`config.mk`:
```
export PLATFORM = asap7
export DESIGN_NAME = serial2parallel
export DESIGN_NICKNAME = d
export VERILOG_FILES = /design/src/rtl/s2p_pkg.sv /design/src/rtl/serial2parallel.sv
export SDC_FILE = /design/constraint.sdc
export NUM_CORES = 1
export LEC_CHECK = 0
export BUFFER_PORTS_ARGS = -buffer_cell BUFx2_ASAP7_75t_R
export CAP_MARGIN = 5
export CORE_UTILIZATION = 50
export CORNER = BC
export CTS_CLUSTER_SIZE = 28
export DETAILED_ROUTE_END_ITERATION = 8
export PLACE_DENSITY = 0.74
export SYNTH_ARGS = -nofsm -noshare
export SYNTH_HDL_FRONTEND = slang
export SYNTH_SLANG_ARGS = --single-unit
```
`constraint.sdc`:
```
# times in ps, capacitances in fF
create_clock -name clk -period 163 [get_ports clk]
set_clock_uncertainty 5 [all_clocks]
set_input_delay 8.15 -clock clk [delete_from_list [all_inputs] [get_ports clk]]
set_output_delay 8.15 -clock clk [all_outputs]
set_load 5 [all_outputs]
```
`src/rtl/s2p_pkg.sv`:
```
// Shared types and defaults for the serial-to-parallel frame receiver.
package s2p_pkg;

  typedef enum logic {
    IDLE  = 1'b0,
    SHIFT = 1'b1
  } s2p_state_e;

  localparam int S2P_WIDTH_DEFAULT = 8;

endpackage

```
`src/rtl/serial2parallel.sv`:
```
// Framed LSB-first serial receiver with a one-word valid/ready output buffer
// and registered frame_err / overrun pulses.
module serial2parallel
  import s2p_pkg::*;
#(
  parameter int WIDTH = S2P_WIDTH_DEFAULT
) (
  input  logic             clk,
  input  logic             rst_n,
  input  logic             d,
  input  logic             serial_start,
  input  logic             serial_end,
  output logic [WIDTH-1:0] q,
  output logic             q_valid,
  input  logic             q_ready,
  output logic             frame_err,
  output logic             overrun
);

  localparam int CNT_W = $clog2(WIDTH);
  localparam logic [CNT_W-1:0] LAST = CNT_W'(WIDTH - 1);
  localparam logic [CNT_W-1:0] ONE  = CNT_W'(1);

  s2p_state_e       state, state_nxt;
  logic [CNT_W-1:0] cnt, cnt_nxt;
  logic [WIDTH-1:0] sr, sr_nxt, word;
  logic             complete, ferr_nxt;

  always_comb begin
    state_nxt       = state;
    cnt_nxt         = cnt;
    sr_nxt          = sr;
    complete        = 1'b0;
    ferr_nxt        = 1'b0;
    word            = sr;
    word[WIDTH-1]   = d;

    case (state)
      IDLE: begin
        if (serial_start) begin
          if (serial_end) begin
            ferr_nxt = 1'b1;
          end else begin
            sr_nxt[0] = d;
            cnt_nxt   = ONE;
            state_nxt = SHIFT;
          end
        end
      end
      SHIFT: begin
        // A fresh start always wins: drop the partial frame and begin again.
        if (serial_start) begin
          ferr_nxt  = 1'b1;
          sr_nxt[0] = d;
          cnt_nxt   = ONE;
        end else if (cnt == LAST) begin
          if (serial_end) begin
            complete = 1'b1;
            sr_nxt   = word;
          end else begin
            ferr_nxt = 1'b1;
          end
          cnt_nxt   = '0;
          state_nxt = IDLE;
        end else if (serial_end) begin
          ferr_nxt  = 1'b1;
          cnt_nxt   = '0;
          state_nxt = IDLE;
        end else begin
          sr_nxt[cnt] = d;
          cnt_nxt     = cnt + ONE;
        end
      end
      default: begin
        cnt_nxt   = '0;
        state_nxt = IDLE;
      end
    endcase
  end

  always_ff @(posedge clk or negedge rst_n) begin
    if (!rst_n) begin
      state <= IDLE;
      cnt   <= '0;
      sr    <= '0;
    end else begin
      state <= state_nxt;
      cnt   <= cnt_nxt;
      sr    <= sr_nxt;
    end
  end

  // Output buffer: a completed word only lands if the slot is free or being drained.
  always_ff @(posedge clk or negedge rst_n) begin
    if (!rst_n) begin
      q         <= '0;
      q_valid   <= 1'b0;
      frame_err <= 1'b0;
      overrun   <= 1'b0;
    end else begin
      frame_err <= ferr_nxt;
      overrun   <= 1'b0;
      if (complete && (!q_valid || q_ready)) begin
        q       <= word;
        q_valid <= 1'b1;
      end else if (complete) begin
        overrun <= 1'b1;
      end else if (q_valid && q_ready) begin
        q_valid <= 1'b0;
      end
    end
  end

endmodule

```
======== Word-level counts from Yosys, hierarchy flattened ========
Index checks and enable logic that the tools add are counted.
word-level totals
  logic and storage cells ................. 69
  flip-flop bits (word level) ............. 23
  input bits .............................. 6
  output and inout bits ................... 11
operators by class
  reduce and logical (&&, ||, !) cells .... 11
  bitwise operators ....................... 4
  multiplexer cells ....................... 34
  order comparisons ....................... 2
  add/subtract/negate cells ............... 1
  equality and inequality tests ........... 8
operators by type and width
  cell                                                                    number
  8-bit 2-to-1 mux                                                        3
  1-bit 2-to-1 mux                                                        20
  3-bit 2-to-1 mux                                                        5
  4-bit AND reduction                                                     3
  8-bit bitwise mux                                                       1
  2-bit != test (second input constant)                                   3
  3-bit != test (second input constant)                                   2
  1-bit case mux with 2 select lines                                      3
  3-bit case mux with 2 select lines                                      1
  3-bit by 4-bit < comparator with 1-bit output (second input constant)   1
  2-bit by 1-bit != test with 1-bit output (second input constant)        2
  1-bit inverter                                                          4
  2-bit AND reduction                                                     2
  3-bit by 1-bit adder with 3-bit output (second input constant)          1
  1-bit demux with 3-bit select                                           1
  3-bit == test (second input constant)                                   1
  3-bit by 1-bit >= comparator with 1-bit output (second input constant)  1
  1-bit logical AND                                                       3
  2-bit nonzero test                                                      1
  1-bit zero test                                                         1
  1-bit logical OR                                                        1

======== Longest topological paths before layout ========
Gate-level depths: netlist (run 1).
  word-level depth ........................ 9
  depth in mapped cells ................... 6
  gate-level depth less buffers ........... 4

======== Worst setup path after synthesis (run 1) ========
No wires, ideal clock.
  kind .................................... register to register
  start point ............................. reg state
  end point ............................... reg q[0]
  slack ................................... -14.4 ps
  arrival ................................. 157.8 ps
  path buffers ............................ 2
  stages on the path, launching flop included .. 7
  data required time ...................... 143.4 ps
  clock period less this slack ............ 177.4 ps
  setup time .............................. 14.6 ps
  path through ............................ DFFASRHQNx1 > BUFx4f > OR4x1 > OR4x1 > BUFx6f > NAND2x1 > OA21x2
on the way
  word-level cells in the longest chain between the ends .. 2
ends and longest elaborated chain
  element                 RTL line                RTL
  from (decl)             serial2parallel.sv:24   s2p_state_e state, state_nxt;
  from (signal assigned)  serial2parallel.sv:87   state <= state_nxt;
  1-bit 2-to-1 mux        serial2parallel.sv:38   case (state)
  1-bit logical AND       serial2parallel.sv:103  if (complete && (!q_valid || q_ready)) begin
  to (signal assigned)    serial2parallel.sv:104  q <= word;
  to (decl)               serial2parallel.sv:13   output logic [WIDTH-1:0] q,
No other way between the ends.
A chain may end at the register's enable or synchronous reset.

======== Worst setup path in the final report (run 1) ========
  start point ............................. reg cnt[0]
  end point ............................... reg q[7]
on the way
  word-level cells in the longest chain between the ends .. 5
ends and longest elaborated chain
  element                 RTL line                RTL
  from (decl)             serial2parallel.sv:25   logic [CNT_W-1:0] cnt, cnt_nxt;
  from (signal assigned)  serial2parallel.sv:88   cnt <= cnt_nxt;
  3-bit == test           serial2parallel.sv:56   end else if (cnt == LAST) begin
  1-bit 2-to-1 mux        serial2parallel.sv:56
  1-bit 2-to-1 mux        serial2parallel.sv:52   if (serial_start) begin
  1-bit 2-to-1 mux        serial2parallel.sv:38
  1-bit logical AND       serial2parallel.sv:103
No other way between the ends.

==> flow_metrics.env, run 1 <==
export IMPL_synth_seq_cells=22
export IMPL_cts_buffers_inserted=3
export IMPL_syn_avg_cell_area_um2=0.148
export IMPL_wl_um=287
export IMPL_drtIter0Drc=12
export IMPL_path_class="flip-flop to flip-flop"
export IMPL_leakage_nw=12.4
export IMPL_synth_distinct_cells=27
export IMPL_ys_flop_type="DFFASRHQNx1"
export IMPL_pin_count=17
export IMPL_endpoint_kind="flip-flop"
export IMPL_dp_cells=198
export IMPL_required_ps=181
export IMPL_layout_drive_gt1_share=0.388
export IMPL_seq_area_frac_synth=0.483
export IMPL_worst_slack_ps=-5.25
export IMPL_postSynthCellCount=117
export IMPL_cts_tree="built"
export IMPL_placed_cell_area_um2=20.6
export IMPL_root_buffer="BUFx2"
export IMPL_layout_nets=177
export IMPL_worstSetupStartpointType="flip-flop"
export IMPL_antennaDiodeCount=0
export IMPL_vias=1160
export IMPL_viasPerCell=5.47
export IMPL_fin_cells=212
export IMPL_powerDensity_nw_per_um2=21500
export IMPL_clock_sinks=22
export IMPL_synth_area_um2=17.3
export IMPL_overflow=0
export IMPL_finalHoldViolCount=0
export IMPL_grt_max_degree=23
export IMPL_die_w_um=7.88
export IMPL_violations="setup timing"
export IMPL_rsz0062_at_grt="true"
export IMPL_drt_first_pass_iters=3
export IMPL_clk_latency_ps=35
export IMPL_finalPower_uw=468
export IMPL_gp_congestion=0.474
export IMPL_grt_pass1_wl_um=511
export IMPL_slew_headroom=0.781
export IMPL_finalCritPeriodShare=1.03
export IMPL_clk_transition_reported_paths_ps=27
export IMPL_final_antenna_net_count=0
export IMPL_fin_area_um2=21.8
export IMPL_numPortBuffers=16
export IMPL_status="finished, violations left"
export IMPL_period_minus_slack_ps=168
export IMPL_crit_top_cell="OR4x1"
export IMPL_first_global_vias=1201
export IMPL_hold_path_class="input pin to asynchronous set/reset pin"
export IMPL_path_max_fanout=10
export IMPL_clock_path_buffers=2
export IMPL_drcViolationCount=0
export IMPL_slew_viol_final=0
export IMPL_core_area_um2=33.1
export IMPL_max_freq_ghz=5.94
export IMPL_start_util=0.522
export IMPL_syn2layout_area_growth_pct=26.0
export IMPL_critical_path_max_stage_delay_ps=47
export IMPL_async_reset_ff_frac=1.00
export IMPL_row_count=21
export IMPL_dp_final_hpwl_um=219
export IMPL_cp_cell_sequence="OR4x1 > OR4x1 > BUFx6f > NAND2x1 > OA21x2"
export IMPL_hold_ws_ps=7.44
export IMPL_wire_per_inst_um=1.35
export IMPL_cts_max_level=1
export IMPL_slowest_stage="DFFASRHQNx1"
export IMPL_yosys_warnings=1
export IMPL_cp_arrival_ps=186
export IMPL_max_vdd_ir_drop_mv=11.6
export IMPL_drv_cap=0
export IMPL_setup_viol=10
export IMPL_fp_dieH_um=7.88
export IMPL_tightestPinTransition_ps=70.2
export IMPL_die_area_um2=62.1
export IMPL_grt_total_usage=0.0652
## kinds of logic after synthesis
logic type / Yosys count / share of synthesized area
XOR/XNOR: 1 / 0.00928
other: 1 / 0.00253
flip-flops: 22 / 0.483
AO/OA/AOI/OAI: 28 / 0.175
buffers and inverters: 26 / 0.0996
AND/OR/NAND/NOR: 39 / 0.231
## registers in the layout, summed over array words and instances, names as in the netlist
| name | flops |
|---|---|
| sr | 7 |
| cnt | 3 |
| frame_err | 1 |
| state | 1 |
| q_valid | 1 |
| overrun | 1 |
| q | 8 |
## critical path: cells and delay by family, from the launching register on
kind | cells | cell delay, ps
buffers and inverters | 1 | 17
and+or+nand+nor | 3 | 67
AOI/OAI and AO/OA | 1 | 16
DFF | 1 | 47
## layout make-up
cell class | count | area [µm²]
Clock buffer | 4 | 0.394
Fill cell | 184 | 11.3
Inverter | 19 | 0.860
Multi-Input combinational cell | 68 | 7.17
Sequential cell | 22 | 8.34
Tap cell | 42 | 1.22
Tie cell | 22 | 0.962
Timing Repair Buffer | 35 | 2.81
## metal layers
metal	wire length, µm	GRT usage	share of wire
M7	0	0	0
M6	0	0	0
M5	14	0.0288	0.049
M4	22	0.0153	0.077
M3	152	0.144	0.53
M2	98	0.131	0.34
## placed cells by master, fill, tap and decap left out, types with 3 or more instances in the layout
master,synthesis,layout
AO21x1,6,6
AOI21x1,7,7
OA21x2,10,10
OR3x1,6,6
AND2x4,6,6
TIEHIx1,1,22
NOR2x1,5,5
INVx1,19,17
OR2x2,3,3
OR4x1,3,3
NAND2x1,8,8
DFFASRHQNx1,22,22
BUFx2,1,28
BUFx3,0,8
## per-stage QoR
step | setup WS [ps] | TNS, ps | utilization
detailed placement | -0.783 | -0.783 | 0.623
global placement | -0.208 | -0.208 | 0.623
finish | -5.25 | -42.5 | 0.658
floorplan | -12.7 | -90.4 | -
CTS | -4.34 | -32.5 | 0.658
global route | -9.05 | -77.3 | 0.658
## power breakdown
group          switching (mW)  total, mW  internal (mW)
combinational          0.0640      0.126         0.0624
sequential             0.0218      0.228          0.206
clock                  0.0605      0.113         0.0527
## repair_timing
item / in CTS / in global routing
gates resized for setup: 2 / 0
cloned: 0 / 0
setup buffers: 1 / 0
hold endpoints to repair: 34 / 0
pin swaps: 2 / 2
hold buffers: 9 / 0
setup endpoints to repair: 12 / 11
## worst paths after layout
kind	start	to	slack, ps	cells past startpoint
worst max-delay path	cnt[0]	q[7]	-5	5
worst min-delay path	rst_n	q[7]	7	4
worst max register to register	cnt[0]	q[7]	-5	5
worst min register to register	sr[3]	q[3]	35	1
max in group asynchronous	rst_n	frame_err	128	4
min in group clk	q_ready	q_valid	8	5
## Yosys cell counts, types with 2 or more instances
cell,instances,area [µm²]
OR2x2,3,0.262
OR3x1,6,0.525
NOR2x1,5,0.437
AO21x1,6,0.525
AND4x1,2,0.204
OR4x1,3,0.306
OAI21x1,2,0.233
DFFASRHQNx1,22,8.34
AOI21x1,7,0.816
BUFx6f,4,0.583
OA21x2,10,1.02
BUFx4f,2,0.233
NAND2x1,8,0.700
AND2x4,6,0.875
INVx1,19,0.831
Power figures use the tool's default switching activity.
==> inputs of run 2 (changes only) <==
- ABC_AREA: not set -> 1
- CORE_ASPECT_RATIO: not set -> 1.25
- MAX_ROUTING_LAYER: not set -> M5
- PLACE_DENSITY: 0.74 -> 0.73
==> run 2 against run 1 <==
The run still ends with setup timing unresolved; hold slack worse by 1.1 ps; worst setup slack better by 4.1 ps; core utilization is 2.0 points higher; sequential power is 21% lower; cell count is 17% higher; critical path depth is 1 lower; design area is 17% higher; total power is 10% lower; critical endpoint is now q[5]; largest cell class is now multi-input combinational cells.
==> flow_metrics.env, run 2 <==
export IMPL_cts_tree="built"
export IMPL_cts_setup_buffers=0
export IMPL_cp_cell_sequence="NOR2x2 > AND4x2 > NAND3x1 > NAND2x2"
export IMPL_required_ps=182
export IMPL_layout_nets=204
export IMPL_first_global_vias=1348
export IMPL_violations="setup timing"
export IMPL_numPortBuffers=16
export IMPL_hold_path_class="input pin to asynchronous set/reset pin"
export IMPL_cts_buffers_inserted=3
export IMPL_slowest_stage="DFFASRHQNx1"
export IMPL_synthTopCellsByArea="DFFASRHQNx1 42%, OAI21x1 8.2%, NAND2x2 7.3%"
export IMPL_fin_area_um2=25.5
export IMPL_route_m4_wl_um=18
export IMPL_yosysMostFrequentCell="INVx1"
export IMPL_overflow=0
export IMPL_grt_max_degree=23
export IMPL_seq_area_frac_synth=0.420
export IMPL_slew_viol_final=0
export IMPL_max_freq_ghz=6.09
export IMPL_tightestPinTransition_ps=70.3
export IMPL_final_common_cell="BUFx2"
export IMPL_die_w_um=7.63
export IMPL_final_antenna_net_count=0
export IMPL_power_frac_clock=0.227
export IMPL_powerDensity_nw_per_um2=16500
export IMPL_switching_share=0.404
export IMPL_clk_latency_ps=36
export IMPL_final_cell_mix="30 x BUFx2, 25 x INVx1, 22 x DFFASRHQNx1, 22 x TIEHIx1, 14 x OAI21x1"
export IMPL_m3WireLength_um=179
export IMPL_vias=1306
export IMPL_root_buffer="BUFx2"
export IMPL_slew_headroom=0.780
export IMPL_synth_seq_cells=22
export IMPL_rsz0062_at_grt="true"
export IMPL_top_regs="q x8, sr x7, cnt x3"
export IMPL_core_area_um2=37.5
export IMPL_syn_avg_cell_area_um2=0.147
export IMPL_synth_top_area_frac=0.420
export IMPL_yosys_warnings=1
export IMPL_drt_m2_wl_um=113
export IMPL_cts_max_level=1
export IMPL_endpoint_kind="flip-flop"
export IMPL_max_vdd_ir_drop_mv=7.31
export IMPL_drt_first_pass_iters=3
export IMPL_path_class="flip-flop to flip-flop"
export IMPL_status="finished, violations left"
export IMPL_layout_drive_gt1_share=0.350
export IMPL_start_util=0.529
export IMPL_leakage_nw=12.4
export IMPL_rrSetupSlack_ps=-1
export IMPL_row_count=25
export IMPL_pre_cts_slack_ps=2.09
export IMPL_seqPwrFrac=0.429
export IMPL_gp_congestion=0.500
export IMPL_worst_slack_ps=-1.16
export IMPL_pin_count=17
export IMPL_placed_cell_area_um2=24.1
export IMPL_worstSetupStartpointType="flip-flop"
export IMPL_largest_register="q"
export IMPL_cp_arrival_ps=183
export IMPL_finalCritPeriodShare=1.01
export IMPL_grt_pass1_wl_um=565
export IMPL_switchingPower_uw=170
export IMPL_p_comb_frac=0.344
export IMPL_period_minus_slack_ps=164
export IMPL_yosys_top_cells_count="25 x INVx1, 22 x DFFASRHQNx1, 14 x OAI21x1"
export IMPL_drv_cap=0
export IMPL_syn2layout_area_growth_pct=28.4
export IMPL_drcViolationCount=0
export IMPL_finalPower_uw=421
export IMPL_antennaDiodeCount=0
export IMPL_ff2ff_path_depth=4
export IMPL_clk_transition_reported_paths_ps=29
export IMPL_wl_um=317
export IMPL_async_reset_ff_frac=1.00
export IMPL_r2r_start="cnt[1]"
export IMPL_synth_area_um2=19.8
export IMPL_postSynthCellCount=135
export IMPL_critical_path_max_stage_delay_ps=58
export IMPL_drtIter0Drc=24
export IMPL_synth_distinct_cells=26
export IMPL_wire_per_inst_um=1.28
export IMPL_power_internal_uw=251
export IMPL_setup_viol=2
export IMPL_viasPerCell=5.29
export IMPL_ys_flop_type="DFFASRHQNx1"
export IMPL_dp_final_hpwl_um=257
export IMPL_grt_total_usage=0.0811
export IMPL_clock_path_buffers=2
export IMPL_synth_largest_area_cell="DFFASRHQNx1"
export IMPL_finalHoldViolCount=0
export IMPL_clock_sinks=22
export IMPL_r2r_end="q[5]"
export IMPL_fp_dieH_um=9.04
export IMPL_path_max_fanout=8
export IMPL_largest_reg_flops=8
export IMPL_hold_ws_ps=6.30
export IMPL_die_area_um2=69.0
run 2: final cells by class:
| type | instances | area, µm² |
|---|---|---|
| tie | 22 | 0.962 |
| timing repair buffer | 38 | 2.93 |
| inverter | 29 | 1.37 |
| fill | 204 | 12.1 |
| tap | 50 | 1.46 |
| multi-input combinational | 82 | 10.1 |
| sequential | 22 | 8.34 |
| clock buffer | 3 | 0.219 |
| clock inverter | 1 | 0.0729 |
run 2: metal layers:
| metal | vias up | global-route usage | share of wire |
|---|---|---|---|
| M2 | 721 | 0.121 | 0.36 |
| M5 | 0 | 0.0155 | 0.019 |
| M4 | 10 | 0.0120 | 0.057 |
| M6 | 0 | - | 0 |
| M7 | - | - | 0 |
| M3 | 47 | 0.150 | 0.56 |
| M1 | 528 | - | - |
run 2: cells by family (layout without fill, tap and decap cells):
| family | after synthesis | count (layout) | share of synthesized area |
|---|---|---|---|
| DFF | 22 | 22 | 0.420 |
| and+or+nand+nor | 49 | 50 | 0.313 |
| AOI/OAI and AO/OA | 32 | 32 | 0.182 |
| buffers and inverters | 31 | 71 | 0.0823 |
| other | 1 | 22 | 0.00220 |
run 2: timing repair:
| action | CTS | global route |
|---|---|---|
| pin swaps | 7 | 2 |
| resized for setup | 0 | 1 |
| hold endpoints to repair | 31 | 0 |
| cloned | 1 | 0 |
| endpoints found under the setup margin | 8 | 13 |
| hold buffers | 11 | 0 |
run 2: how the worst max path moves through the flow:
stage,end,cells after the start,from
floorplan,q[0],6,cnt[0]
global placement,q[6],4,cnt[1]
detailed placement,q[5],4,cnt[1]
CTS,q[5],4,cnt[1]
global route,q[6],4,cnt[1]
finish,q[5],4,cnt[1]
run 2: worst max-delay path, delay by kind of cell, from the launching register on:
| kind | cells | cell delay (ps) |
|---|---|---|
| DFF | 1 | 58 |
| and+or+nand+nor | 4 | 87 |
run 2: per-stage QoR:
step           setup TNS [ps]  std cells  utilization
5_1_grt                 -41.4        247        0.678
6_report                -1.32        247        0.678
3_3_place_gp                0        231        0.642
3_5_place_dp                0        231        0.642
2_1_floorplan           -82.8        156            -
4_1_cts                 -5.52        247        0.675
run 2: power by group through the flow:
| stage | clock network, mW | registers (mW) | logic (mW) |
|---|---|---|---|
| final | 0.0954 | 0.180 | 0.145 |
| after global routing | 0.101 | 0.182 | 0.151 |
| after CTS | 0.0981 | 0.181 | 0.144 |
| after detailed placement | 0 | 0.186 | 0.137 |
| after global placement | 0 | 0.185 | 0.136 |
| after floorplan | 0 | 0.186 | 0.102 |
==> inputs of run 3 (changes only) <==
- ABC_AREA: 1 -> 0
- PLACE_DENSITY: 0.73 -> 0.74
==> run 3 against run 2 <==
Non-clock buffer count is 1 higher; critical endpoint is now q[0]; sequential share of layout area is 4.6 points higher; combinational power is 9.7% lower; hold slack better by 0.51 ps; core utilization is 1.4 points lower; total power is 12% higher; cell count is 10% lower; the run still ends with setup timing unresolved; routed wire length is 13% lower; largest power group unchanged.
==> flow_metrics.env, run 3 (synthesized netlist as in run 1, its figures left out) <==
export IMPL_status="finished, violations left"
export IMPL_violations="setup timing"
export IMPL_dp_final_hpwl_um=212
export IMPL_syn2layout_area_growth_pct=29.2
export IMPL_rsz0062_at_grt="true"
export IMPL_cts_tree="built"
export IMPL_final_cell_mix="29 x BUFx2, 22 x DFFASRHQNx1, 22 x TIEHIx1"
export IMPL_finalCritPeriodShare=1.03
export IMPL_worstSetupStartpointType="flip-flop"
export IMPL_worst_slack_ps=-4.63
export IMPL_clk_transition_reported_paths_ps=27
export IMPL_die_w_um=7.26
export IMPL_grt_pass1_wl_um=481
export IMPL_numPortBuffers=16
export IMPL_dp_cells=206
export IMPL_hold_ws_ps=6.81
export IMPL_core_area_um2=33.6
export IMPL_layout_nets=181
export IMPL_layout_drive_gt1_share=0.402
export IMPL_final_common_cell="BUFx2"
export IMPL_path_class="flip-flop to flip-flop"
export IMPL_cts_buffers_inserted=3
export IMPL_slew_headroom=0.779
export IMPL_vias=1173
export IMPL_pin_count=17
export IMPL_drtIter0Drc=32
export IMPL_grt_max_degree=23
export IMPL_drcViolationCount=0
export IMPL_tightestPinTransition_ps=70.6
export IMPL_gp_congestion=0.530
export IMPL_cp_arrival_ps=188
export IMPL_fin_cells=222
export IMPL_start_util=0.514
export IMPL_wire_per_inst_um=1.25
export IMPL_largest_register="q"
export IMPL_antennaDiodeCount=0
export IMPL_cts_max_level=1
export IMPL_clock_sinks=22
export IMPL_required_ps=183
export IMPL_m3WireLength_um=151
export IMPL_final_antenna_net_count=0
export IMPL_clock_path_buffers=2
export IMPL_endpoint_kind="flip-flop"
export IMPL_root_buffer="BUFx2"
export IMPL_first_global_vias=1112
export IMPL_max_vdd_ir_drop_mv=8.44
export IMPL_hold_path_class="input pin to flip-flop"
export IMPL_viasPerCell=5.28
export IMPL_period_minus_slack_ps=168
export IMPL_route_m4_wl_um=15
export IMPL_fp_dieH_um=8.57
export IMPL_finalHoldViolCount=0
export IMPL_powerDensity_nw_per_um2=21200
export IMPL_leakage_nw=12.8
export IMPL_drv_cap=0
export IMPL_setup_viol=11
export IMPL_overflow=0
export IMPL_drt_first_pass_iters=3
export IMPL_slew_viol_final=0
export IMPL_row_count=24
export IMPL_grt_total_usage=0.0770
export IMPL_drt_m2_wl_um=97
export IMPL_largest_reg_flops=8
export IMPL_clk_latency_ps=35
export IMPL_fin_setup_tns_ps=-31.5
export IMPL_max_freq_ghz=5.97
export IMPL_path_max_fanout=9
export IMPL_die_area_um2=62.2
export IMPL_wl_um=277
export IMPL_top_regs="q x8, sr x7, cnt x3"
==> run 3: metrics by stage <==
stage / instance area [µm²] / worst slack [ps] / power [mW] / utilization
floorplan: 18.2 / -12.7 / 0.331 / -
global placement: 20.9 / 0.702 / 0.351 / 0.622
detailed placement: 20.9 / -1.50 / 0.353 / 0.622
CTS: 22.2 / -3.26 / 0.472 / 0.660
global route: 22.3 / -7.60 / 0.488 / 0.664
finish: 22.3 / -4.63 / 0.472 / 0.664
==> run 3: critical path, cell delays in order, from the launching register on <==
cell and delay, ps:
DFFASRHQNx1 47, OR4x1 32, OR4x1 27, BUFx6f 18, NAND2x1 9, OA21x2 17
==> run 3: cell type report <==
class | count | area, µm²
Timing Repair Buffer | 39 | 3.15
Clock buffer | 4 | 0.394
Tie cell | 22 | 0.962
Tap cell | 48 | 1.40
Multi-Input combinational cell | 68 | 7.23
Sequential cell | 22 | 8.34
Fill cell | 179 | 11.3
Inverter | 19 | 0.846
==> run 3: worst paths after layout <==
check / startpoint / end / slack [ps] / cells past startpoint
max: cnt[0] / q[0] / -5 / 5
min: serial_end / state / 7 / 4
max in group asynchronous: rst_n / sr[3] / 128 / 4
max reg2reg: cnt[0] / q[0] / -5 / 5
min in group asynchronous: rst_n / q[7] / 8 / 4
min reg2reg: sr[5] / q[5] / 34 / 1
==> run 3: per-layer routing <==
metal,vias up,global-route usage,share of wire
M2,637,0.120,0.35
M1,471,-,-
M3,50,0.125,0.55
M6,0,-,0
M4,15,0.0145,0.054
M7,-,-,0
M5,0,0.0281,0.047
==> run 3: timing repair <==
action	in CTS	in global routing
setup endpoints to repair	10	13
hold buffers	10	0
resized for setup	0	2
cloned	0	0
hold endpoints to repair	34	0
pin swaps	1	4
setup buffers	1	1
==> run 3: report_power, final <==
group          internal (mW)  switching (mW)
clock network         0.0527          0.0606
logic                 0.0661          0.0652
registers              0.206          0.0213
